===== config.mk =====
export PLATFORM = ihp-sg13g2
export DESIGN_NAME = lc3_int_ctrl
export DESIGN_NICKNAME = d
export VERILOG_FILES = /design/src/rtl/lc3_int_ctrl.sv
export SDC_FILE = /design/constraint.sdc
export NUM_CORES = 1
export LEC_CHECK = 0
export BUFFER_PORTS_ARGS = -buffer_cell sg13g2_buf_2
export CAP_MARGIN = 25
export CORE_MARGIN = 25
export CORE_UTILIZATION = 45
export DETAILED_ROUTE_END_ITERATION = 6
export PLACE_DENSITY_LB_ADDON = 0.08
export SYNTH_ARGS = -nofsm -noshare
export SYNTH_HDL_FRONTEND = slang
export SYNTH_SLANG_ARGS = --single-unit

===== constraint.sdc =====
create_clock -name clk -period 2.5 [get_ports clk]
set_input_delay 0 -clock clk [delete_from_list [all_inputs] [get_ports clk]]
set_output_delay 0 -clock clk [all_outputs]
set_load 0.05 [all_outputs]

===== src/rtl/lc3_int_ctrl.sv =====
// LC-3 interrupt controller: edge-latched sources, priority arbitration,
// and a req/ack handshake that offers one vector at a time to the CPU.
module lc3_int_ctrl #(
   parameter int         N_SRC    = 8,
   parameter logic [7:0] VEC_BASE = 8'h80
) (
   input  logic               clk,
   input  logic               rst_n,
   input  logic [N_SRC-1:0]   irq,
   input  logic [N_SRC-1:0]   irq_en,
   input  logic [3*N_SRC-1:0] src_pri,
   input  logic [2:0]         cur_pri,
   input  logic               int_ack,
   output logic               int_req,
   output logic [7:0]         int_vec,
   output logic [2:0]         int_pri,
   output logic [N_SRC-1:0]   pending
);

   localparam int IW = 4;

   typedef enum logic [1:0] {
      IDLE,
      ARB,
      REQ,
      DONE
   } state_t;

   state_t           state;
   logic [N_SRC-1:0] irq_q;
   logic [N_SRC-1:0] irq_rise;
   logic [N_SRC-1:0] elig;
   logic [N_SRC-1:0] clr_mask;
   logic [IW-1:0]    win_idx;
   logic [IW-1:0]    best_idx;
   logic [2:0]       best_pri;
   logic             best_found;
   logic             win_elig;
   logic             ack_take;

   assign irq_rise = irq & ~irq_q;
   assign ack_take = (state == REQ) && int_ack;

   // Which sources may be offered right now
   always_comb begin
      elig = '0;
      for (int i = 0; i < N_SRC; i++) begin
         elig[i] = pending[i] & irq_en[i]
                 & (src_pri[3*i +: 3] > cur_pri);
      end
   end

   // Highest level wins; scanning upward with >= hands ties to the higher index
   always_comb begin
      best_found = 1'b0;
      best_pri   = '0;
      best_idx   = '0;
      for (int i = 0; i < N_SRC; i++) begin
         if (elig[i] && (!best_found || src_pri[3*i +: 3] >= best_pri)) begin
            best_found = 1'b1;
            best_pri   = src_pri[3*i +: 3];
            best_idx   = IW'(i);
         end
      end
   end

   // Eligibility of the latched winner and its clear mask on ack
   always_comb begin
      win_elig = 1'b0;
      clr_mask = '0;
      for (int i = 0; i < N_SRC; i++) begin
         if (win_idx == IW'(i)) begin
            win_elig    = elig[i];
            clr_mask[i] = ack_take;
         end
      end
   end

   // Edge history and pending latch; a new edge beats a same-cycle clear
   always_ff @(posedge clk or negedge rst_n) begin
      if (!rst_n) begin
         irq_q   <= '1;
         pending <= '0;
      end else begin
         irq_q   <= irq;
         pending <= (pending & ~clr_mask) | irq_rise;
      end
   end

   // Offer sequencing with registered handshake outputs
   always_ff @(posedge clk or negedge rst_n) begin
      if (!rst_n) begin
         state   <= IDLE;
         int_req <= 1'b0;
         int_vec <= '0;
         int_pri <= '0;
         win_idx <= '0;
      end else begin
         unique case (state)
            IDLE: begin
               if (|elig) begin
                  state <= ARB;
               end
            end
            ARB: begin
               if (best_found) begin
                  win_idx <= best_idx;
                  int_vec <= VEC_BASE + {4'b0000, best_idx};
                  int_pri <= best_pri;
                  int_req <= 1'b1;
                  state   <= REQ;
               end else begin
                  state <= IDLE;
               end
            end
            REQ: begin
               if (int_ack) begin
                  int_req <= 1'b0;
                  state   <= DONE;
               end else if (!win_elig) begin
                  int_req <= 1'b0;
                  state   <= IDLE;
               end
            end
            DONE: begin
               state <= IDLE;
            end
            default: begin
               int_req <= 1'b0;
               state   <= IDLE;
            end
         endcase
      end
   end

endmodule

==> results of run 1 <==
[cells by family (layout without fill, tap and decap cells)]
logic type | after synthesis | in the layout
other cells | 1 | 4
flops | 26 | 26
mux | 6 | 6
simple gates | 180 | 180
buf+inv | 61 | 174
compound gates | 126 | 126
[cell type report]
type / instances / share of cell area, %
inverters: 45 / 4.851
multi-input cells: 312 / 53.21
clock inverters: 2 / 0.1842
clock buffers: 6 / 1.351
repair buffers: 121 / 18.30
flip-flops and latches: 26 / 21.62
tie cells: 4 / 0.4912
[per-stage QoR]
stage	instances	hold slack (ps)	cell area [um^2]	utilization, %	TNS [ps]
after floorplan	403	50.84	4930	-	0
after global placement	484	118.4	5498	51.95	-469.8
after detailed placement	484	120.8	5498	51.95	-316.2
after CTS	500	4.549	5719	54.05	0
after global routing	516	1.096	5910	55.85	-1118
final	516	4.408	5910	55.85	-1.156
[routing by layer]
metal	routed length (um)	vias up	GRT usage [%]
Metal5	0	-	0
Metal4	713	0	0.09571
Metal3	5684	108	11.51
Metal2	6413	1481	17.30
Metal1	-	1662	-
[critical path, stage by stage (launching register included)]
cell and delay (ps):
dfrbpq_2 210, nand2_2 50, a221oi_1 220, o21ai_1 130, a221oi_1 200, nand3b_1 180
buf_2 120, nand3_1 90, a221oi_1 220, o21ai_1 160, a221oi_1 220, a221oi_1 140
buf_2 120, a21oi_2 150, mux2_1 200
[flip-flops by register name (all words and copies together) (netlist names)]
name	flops
irq_q	8
state	2
pending	8
int_vec	4
int_req	1
int_pri	3
[layout by cell type, fill, tap and decap left out, types with 17 or more instances in the layout]
master    count
o21ai_1      39
buf_1        42
a21oi_1      36
dfrbpq_1     24
nor2_1       27
inv_1        45
nand2_1      34
and2_1       17
buf_2        72
nand3_1      29
[worst max-delay path by stage]
stage,from,endpoint,slack [ps],depth (start not counted)
6_report,pending[1]$_DFF_PN0_,int_pri[0]$_DFFE_PN0P_,-1,14
5_1_grt,pending[1]$_DFF_PN0_,int_pri[0]$_DFFE_PN0P_,-180,14
4_1_cts,pending[0]$_DFF_PN0_,state[1]$_DFFE_PN0P_,30,15
3_5_place_dp,cur_pri[0],state[1]$_DFFE_PN0P_,-70,17
3_3_place_gp,cur_pri[0],state[1]$_DFFE_PN0P_,-80,16
2_1_floorplan,pending[0]$_DFF_PN0_,state[1]$_DFFE_PN0P_,70,14
[power breakdown]
group	internal [uW]	switching, uW
clock network	80.9	91.3
logic	307	464
registers	673	60.9
[timing repair]
item,in CTS,in global routing
setup buffers,0,16
endpoints found under the setup margin,0,10
hold buffers,8,0
endpoints found under the hold margin,14,0
resized for setup,0,17
==> impl_metrics.csv, run 1 <==
group,metric,value,unit
outcome,outcome,"finished with violations",
outcome,violations,"negative setup slack",
global_route,grt_max_degree,9,
clock_network,numClockSinks,26,
cells_and_area,area_growth,20.45,%
die,pin_count,66,
yosys,synth_compound_area_share,26.88,%
drt,drcViolationCount,0,
timing,tightest_slew,347.5,ps
yosys,yosysSeqAreaShare,25.96,%
setup_path,worstPathArrival,2580,ps
drt,wl_per_cell,24.83,um
yosys,synthSimpleGateAreaFrac,32.99,%
clock_network,clk_pin_slew,50,ps
clock_network,h-tree-depth,2,
yosys,synth.mux.area_fraction,3.070,%
timing,setup_ws,-1.156,ps
cells_and_area,multiInputGateArea,3144,um^2
yosys,ys_types,37,
yosys,synthCells,400,
clock_network,cts_tree,"done",
place,dp_hpwl,10.64,mm
global_route,grt_first_pass_wirelength,19.74,mm
drt,postRouteAntennaNets,0,
yosys,yosys-top-cells-area,"dfrbpq_1 26%, a21oi_1 7.2%, o21ai_1 7.2%, nand2_1 5.5%, nand3_1 5.4%",
clock_network,cts-root-buf,"buf_4",
power,peakVddDrop,4.434,mV
worst_hold_path,hold_path_depth,3,
drt,num_vias,3251,
worst_hold_path,hold_path_end,"state[0]$_DFFE_PN0P_",
setup_path,r2r_slack,-1,ps
timing,fin_crit_sh,100.0,%
power,total_power,1677,uW
timing,slew_viol_final,0,
power,pwr_density_cell,283.8,nW/um^2
power,cellLeakagePower,0.3154,uW
clock_network,cts_buffers,5,
setup_path,r2r_start,"pending[1]$_DFF_PN0_",
place,pre_cts_slack,-70.85,ps
die,rows,27,
cells_and_area,ff_latch_area,1277,um^2
die,core,10580,um^2
die,initial_core_util,46.36,%
timing,max_freq,0.3998,GHz
setup_path,crit_fanout,6,
setup_path,critPathKind,"flip-flop to flip-flop",
setup_path,rr_worst_depth,14,
timing,maxSlewHeadroom,86.14,%
global_route,track_usage,7.065,%
setup_path,required,2580,ps
worst_hold_path,hp-start,"int_ack",
setup_path,endpoint_kind,"flip-flop",
timing,rsz0062_at_grt,"true",
die,dieArea,23840,um^2
yosys,synthesis.area,4906,um^2
timing,finalHoldViolCount,0,
timing,fanout_violations,0,
die,fp.dieW,154.4,um
yosys,synthTopCellsByCount,"43 x inv_1, 39 x a21oi_1, 39 x o21ai_1",
yosys,dominantRegCellSynth,"dfrbpq_1",
timing,finClkSkew,4.897,ps
global_route,antenna_found_initial,0,
yosys,avgSynthCellArea,12.27,um^2
yosys,synth_comb_area_leader,"simple AND/OR/NAND/NOR gates",
yosys,synth_top_area_share,25.96,%
place,gp_congestion,0.5070,
run,maxCapViolCount,0,
drt,first_pass_iters,4,
yosys,synth_warnings,1,
global_route,grt_pass1_vias,3269,
clock_network,clk_latency,200,ps
timing,post-route-min-period,2501,ps
yosys,synthXorXnorAreaFrac,0,%
cells_and_area,antenna_cells,0,
yosys,synth.most_common_cell,"inv_1",
timing,setup_viol,1,
setup_path,timing.rr.end,"int_pri[0]$_DFFE_PN0P_",
cells_and_area,drive_above_1_share,19.38,%
yosys,synth_top_area_cell,"dfrbpq_1",
place,portBuffers,61,
cells_and_area,nets,561,
drt,drt_first_iter_violations,271,
drt,avgViaCountPerCell,6.300,
die,tap_cells,0,
cells_and_area,nFillCells,650,
drt,routed_wl,12.81,mm
global_route,gr-total-overflow,0,
setup_path,cp-start-kind,"flip-flop",
clock_network,clockBufferDepth,2,
worst_hold_path,min_path_type,"input pin to flip-flop",
die,die_h,154.4,um
yosys,ys_ff_latch,26,
No activity file was read; power rests on OpenSTA's default activity.
==> run 2, diff against run 1 <==
--- a/config.mk
+++ b/config.mk
@@ -7,10 +7,11 @@
 export LEC_CHECK = 0
 export BUFFER_PORTS_ARGS = -buffer_cell sg13g2_buf_2
 export CAP_MARGIN = 25
+export CORE_ASPECT_RATIO = 0.9
 export CORE_MARGIN = 25
 export CORE_UTILIZATION = 45
 export DETAILED_ROUTE_END_ITERATION = 6
-export PLACE_DENSITY_LB_ADDON = 0.08
+export PLACE_DENSITY = 0.79
 export SYNTH_ARGS = -nofsm -noshare
 export SYNTH_HDL_FRONTEND = slang
 export SYNTH_SLANG_ARGS = --single-unit
==> impl_metrics.csv, run 2 (synthesis gave the netlist of run 1 again) <==
group,metric,value,unit
die,dieArea,23860,um^2
setup_path,r2r_start,"pending[1]$_DFF_PN0_",
setup_path,endpoint_kind,"flip-flop",
power,peakVddDrop,3.955,mV
place,dp_hpwl,10.46,mm
die,tap_cells,0,
clock_network,clockBufferDepth,2,
drt,wl_per_cell,24.12,um
power,pwr_density_cell,285.1,nW/um^2
drt,first_pass_iters,4,
clock_network,clk_pin_slew,50,ps
setup_path,r2r_slack,120,ps
timing,fanout_violations,0,
timing,finClkSkew,4.015,ps
place,pre_cts_slack,-55.22,ps
outcome,outcome,"complete, no violations",
timing,setup_ws,123.7,ps
clock_network,clk_latency,190,ps
global_route,grt_pass1_vias,3220,
timing,setup_viol,0,
cells_and_area,postLayoutCellArea,5880,um^2
clock_network,cts_buffers,5,
cells_and_area,final_common_cell,"buf_2",
drt,avgViaCountPerCell,6.397,
place,dpl_cell_area,5452,um^2
setup_path,crit_fanout,6,
timing,post-route-min-period,2376,ps
timing,tightest_slew,272.4,ps
timing,fin_crit_sh,95.05,%
worst_hold_path,hold_path_end,"state[0]$_DFFE_PN0P_",
run,maxCapViolCount,0,
drt,routed_wl,12.40,mm
setup_path,critPathKind,"flip-flop to flip-flop",
die,rows,25,
global_route,globalRoutemetal4Util,0,%
timing,fin_setup_tns,0,ps
place,portBuffers,61,
die,die_h,149.1,um
global_route,antenna_found_initial,0,
global_route,track_usage,6.951,%
clock_network,numClockSinks,26,
place,dpl.cell_count,478,
global_route,grt_util_metal3,11.04,%
die,initial_core_util,47.44,%
clock_network,cts-root-buf,"buf_4",
timing,maxSlewHeadroom,89.13,%
die,pin_count,66,
timing,rsz0062_at_grt,"true",
cells_and_area,nets,559,
clock_network,cts_tree,"done",
drt,postRouteAntennaNets,0,
drt,drt_first_iter_violations,202,
cells_and_area,drive_above_1_share,18.68,%
cells_and_area,antenna_cells,0,
place,gp_congestion,0.5245,
die,fp.dieW,160.1,um
setup_path,required,2570,ps
global_route,grt_max_degree,9,
setup_path,timing.rr.end,"int_pri[1]$_DFFE_PN0P_",
global_route,grt_first_pass_wirelength,19.48,mm
global_route,gr-usage-metal2,17.58,%
global_route,busiest_layer,"Metal2",
drt,drcViolationCount,0,
die,core,10340,um^2
timing,finalHoldViolCount,0,
global_route,gr-total-overflow,0,
cells_and_area,stdcell_count,514,
timing,fin_hold_ws,18.97,ps
power,cellLeakagePower,0.3023,uW
setup_path,rr_worst_depth,14,
setup_path,cp-start-kind,"flip-flop",
cells_and_area,layout_common_cells,"69 x buf_2, 45 x inv_1, 43 x buf_1",
timing,slew_viol_final,0,
setup_path,worstPathArrival,2450,ps
clock_network,h-tree-depth,2,
worst_hold_path,min_path_type,"input pin to flip-flop",
worst_hold_path,hold_path_depth,3,
worst_hold_path,hp-start,"int_ack",
timing,max_freq,0.4208,GHz
drt,num_vias,3288,
cells_and_area,reg_top3,"irq_q (8), pending (8), int_vec (4)",
cells_and_area,area_growth,19.86,%
-- run 2: cell types whose count changed in the layout (fill, tap and decap cells not counted), sizes merged --
cell and delta:
buf -2
-- run 2: area by class of cell --
type / instances / area [um^2]
Fill cell: 627 / 4462
Multi-Input combinational cell: 312 / 3137
Sequential cell: 26 / 1276
Timing Repair Buffer: 119 / 1061
Inverter: 45 / 286.7
Clock buffer: 6 / 79.83
Tie cell: 4 / 29.03
Clock inverter: 2 / 10.89
-- run 2: worst max-delay path, cell delays in order, from the launching register on --
cell      delay, ps
dfrbpq_2        220
nand2_2          50
a221oi_1        150
buf_1           130
and2_1           90
a221oi_1         80
nand3b_1        290
buf_2           160
and3_2          110
o21ai_1         140
a22oi_1         100
a221oi_1        180
a221oi_1        170
a21oi_2         180
mux2_1          210
-- run 2: metrics by stage --
stage / total power (uW) / util [%]
2_1_floorplan: 1259 / -
3_3_place_gp: 1455 / 52.72
3_5_place_dp: 1472 / 52.72
4_1_cts: 1647 / 54.86
5_1_grt: 1778 / 56.86
6_report: 1676 / 56.86
-- run 2: repair_timing --
item | CTS | global route
resized for setup | 0 | 16
hold endpoints to repair | 12 | 0
setup endpoints to repair | 0 | 10
hold buffers | 8 | 0
setup buffers | 0 | 20
-- run 2: layer usage --
metal,wire [um],up-vias
Metal1,-,1664
Metal2,6253,1495
Metal3,5491,129
Metal4,652,0
Metal5,0,-
-- run 2: worst max path at each step --
| stage | to | slack (ps) | startpoint | cells after the start |
|---|---|---|---|---|
| after global placement | state[1]$_DFFE_PN0P_ | -20 | cur_pri[2] | 15 |
| after floorplan | state[1]$_DFFE_PN0P_ | 70 | pending[0]$_DFF_PN0_ | 14 |
| after CTS | int_pri[1]$_DFFE_PN0P_ | 30 | pending[0]$_DFF_PN0_ | 15 |
| final | int_pri[1]$_DFFE_PN0P_ | 120 | pending[1]$_DFF_PN0_ | 14 |
| after global routing | int_pri[1]$_DFFE_PN0P_ | -130 | pending[1]$_DFF_PN0_ | 14 |
| after detailed placement | int_pri[1]$_DFFE_PN0P_ | -60 | cur_pri[2] | 16 |
-- run 2: report_power, final --
| group | switching, uW | internal, uW |
|---|---|---|
| combinational | 467 | 305 |
| clock | 84.8 | 80.8 |
| sequential | 65.6 | 673 |
| total | 617 | 1060 |
==> run 3, diff against run 2 <==
--- a/config.mk
+++ b/config.mk
@@ -8,10 +8,10 @@
 export BUFFER_PORTS_ARGS = -buffer_cell sg13g2_buf_2
 export CAP_MARGIN = 25
 export CORE_ASPECT_RATIO = 0.9
-export CORE_MARGIN = 25
 export CORE_UTILIZATION = 45
+export CTS_BUF_LIST = sg13g2_buf_16
 export DETAILED_ROUTE_END_ITERATION = 6
-export PLACE_DENSITY = 0.79
+export PLACE_DENSITY = 0.71
 export SYNTH_ARGS = -nofsm -noshare
 export SYNTH_HDL_FRONTEND = slang
 export SYNTH_SLANG_ARGS = --single-unit
==> impl_metrics.csv, run 3 (synthesis gave the netlist of run 1 again) <==
group,metric,value,unit
worst_hold_path,min_path_type,"input pin to flip-flop",
setup_path,worstPathArrival,2590,ps
drt,first_pass_iters,5,
power,cellLeakagePower,0.2915,uW
die,tap_cells,0,
setup_path,critPathKind,"flip-flop to primary output",
cells_and_area,area_growth,26.96,%
clock_network,clk_pin_slew,20,ps
outcome,outcome,"finished with violations",
clock_network,cts-root-buf,"buf_16",
timing,fanout_violations,0,
setup_path,required,2500,ps
drt,postRouteAntennaNets,0,
cells_and_area,reg_top3,"irq_q (8), pending (8), int_vec (4)",
run,maxCapViolCount,0,
place,dp_hpwl,9.840,mm
timing,finClkSkew,0.9570,ps
cells_and_area,final_common_cell,"buf_2",
clock_network,numClockSinks,26,
timing,setup_ws,-93.63,ps
global_route,grt_pass1_vias,3103,
timing,fin_hold_ws,62.64,ps
setup_path,endpoint_kind,"primary output",
cells_and_area,final_util,60.23,%
setup_path,cp-start-kind,"flip-flop",
die,pin_count,66,
outcome,violations,"negative setup slack",
setup_path,critPathMaxStageDelay,200,ps
cells_and_area,nFillCells,593,
clock_network,clk_latency,140,ps
global_route,grt_first_pass_wirelength,18.50,mm
global_route,gr-total-overflow,0,
global_route,track_usage,8.151,%
drt,routed_wl,13.11,mm
setup_path,path_common_cell,"buf_1",
setup_path,crit_fanout,4,
cells_and_area,stdcell_count,538,
cells_and_area,antenna_cells,0,
cells_and_area,drive_above_1_share,18.77,%
timing,tightest_slew,301.5,ps
drt,drcViolationCount,0,
timing,fin_crit_sh,103.7,%
clock_network,cts_buffers,5,
die,die_h,134.1,um
cells_and_area,nets,584,
timing,rsz0062_at_grt,"true",
cells_and_area,layout_common_cells,"71 x buf_2, 65 x buf_1, 45 x inv_1",
place,pre_cts_slack,-107.2,ps
timing,post-route-min-period,2594,ps
drt,wl_per_cell,24.36,um
clock_network,h-tree-depth,2,
global_route,grt_max_degree,9,
place,gp_congestion,0.5015,
power,peakVddDrop,3.512,mV
power,pwr_density_cell,313.2,nW/um^2
timing,max_freq,0.3856,GHz
clock_network,clockBufferDepth,2,
die,core,10340,um^2
die,initial_core_util,47.44,%
timing,fin_setup_tns,-283.1,ps
place,portBuffers,61,
die,fp.dieW,145.1,um
timing,maxSlewHeadroom,87.98,%
clock_network,cts_tree,"done",
drt,avgViaCountPerCell,6.362,
global_route,antenna_found_initial,0,
timing,setup_viol,9,
place,dpl.cell_count,475,
drt,num_vias,3423,
timing,slew_viol_final,0,
die,rows,25,
setup_path,worst_path_max_delay_cell,"dfrbpq_2",
timing,finalHoldViolCount,0,
die,dieArea,19450,um^2
drt,drt_first_iter_violations,297,
[run 3: cell types whose count changed in the layout (fill, tap and decap cells not counted), moves of 2 or more]
cell	before	now
a21oi_1	38	36
a21oi_2	3	5
buf_1	43	65
buf_16	0	5
buf_2	69	71
buf_4	5	0
[run 3: per-layer routing]
layer   wire [um]  global-route usage [%]  up-vias
Metal5          2                       0        -
Metal4        812                  0.1214        2
Metal3       5679                   13.33      158
Metal2       6612                   20.06     1555
Metal1          -                       -     1708
[run 3: report_power, final]
part / switching [uW] / internal, uW
clock network: 121 / 294
logic: 477 / 320
registers: 62.8 / 676
[run 3: final cells by class]
| type | instances | area [um^2] | share of cell area, % |
|---|---|---|---|
| Multi-Input combinational cell | 312 | 3153 | 50.63 |
| Sequential cell | 26 | 1276 | 20.48 |
| Timing Repair Buffer | 144 | 1246 | 20.01 |
| Inverter | 45 | 286.7 | 4.602 |
| Clock buffer | 5 | 226.8 | 3.641 |
| Tie cell | 4 | 29.03 | 0.4661 |
| Clock inverter | 2 | 10.89 | 0.1748 |
[run 3: critical path, delay by kind of cell, from the launching register on]
family,cells,cell delay [ps]
buffers and inverters,30,2290
DFF,1,200
[run 3: worst paths after layout]
kind,from,endpoint,slack [ps],cells past startpoint
min in group asynchronous,rst_n,int_vec[7]$_DFFE_PN0P_,90,1
worst max register to register,pending[0]$_DFF_PN0_,int_vec[7]$_DFFE_PN0P_,-40,16
max in group asynchronous,rst_n,irq_q[0]$_DFF_PN1_,1800,4
worst min-delay path,int_ack,state[0]$_DFFE_PN0P_,60,3
worst max-delay path,pending[1]$_DFF_PN0_,pending[1],-90,30
worst min register to register,irq_q[3]$_DFF_PN1_,pending[3]$_DFF_PN0_,280,2
[run 3: through the flow]
step,instance area (um^2),power [uW]
3_3_place_gp,5434,1449
5_1_grt,6229,2044
3_5_place_dp,5434,1457
6_report,6229,1951
4_1_cts,5802,1882
2_1_floorplan,4930,1259
[run 3: repair_timing]
action	CTS	global route
endpoints found under the setup margin	0	10
endpoints found under the hold margin	8	0
setup buffers	0	49
hold buffers	8	0
gates resized for setup	0	17
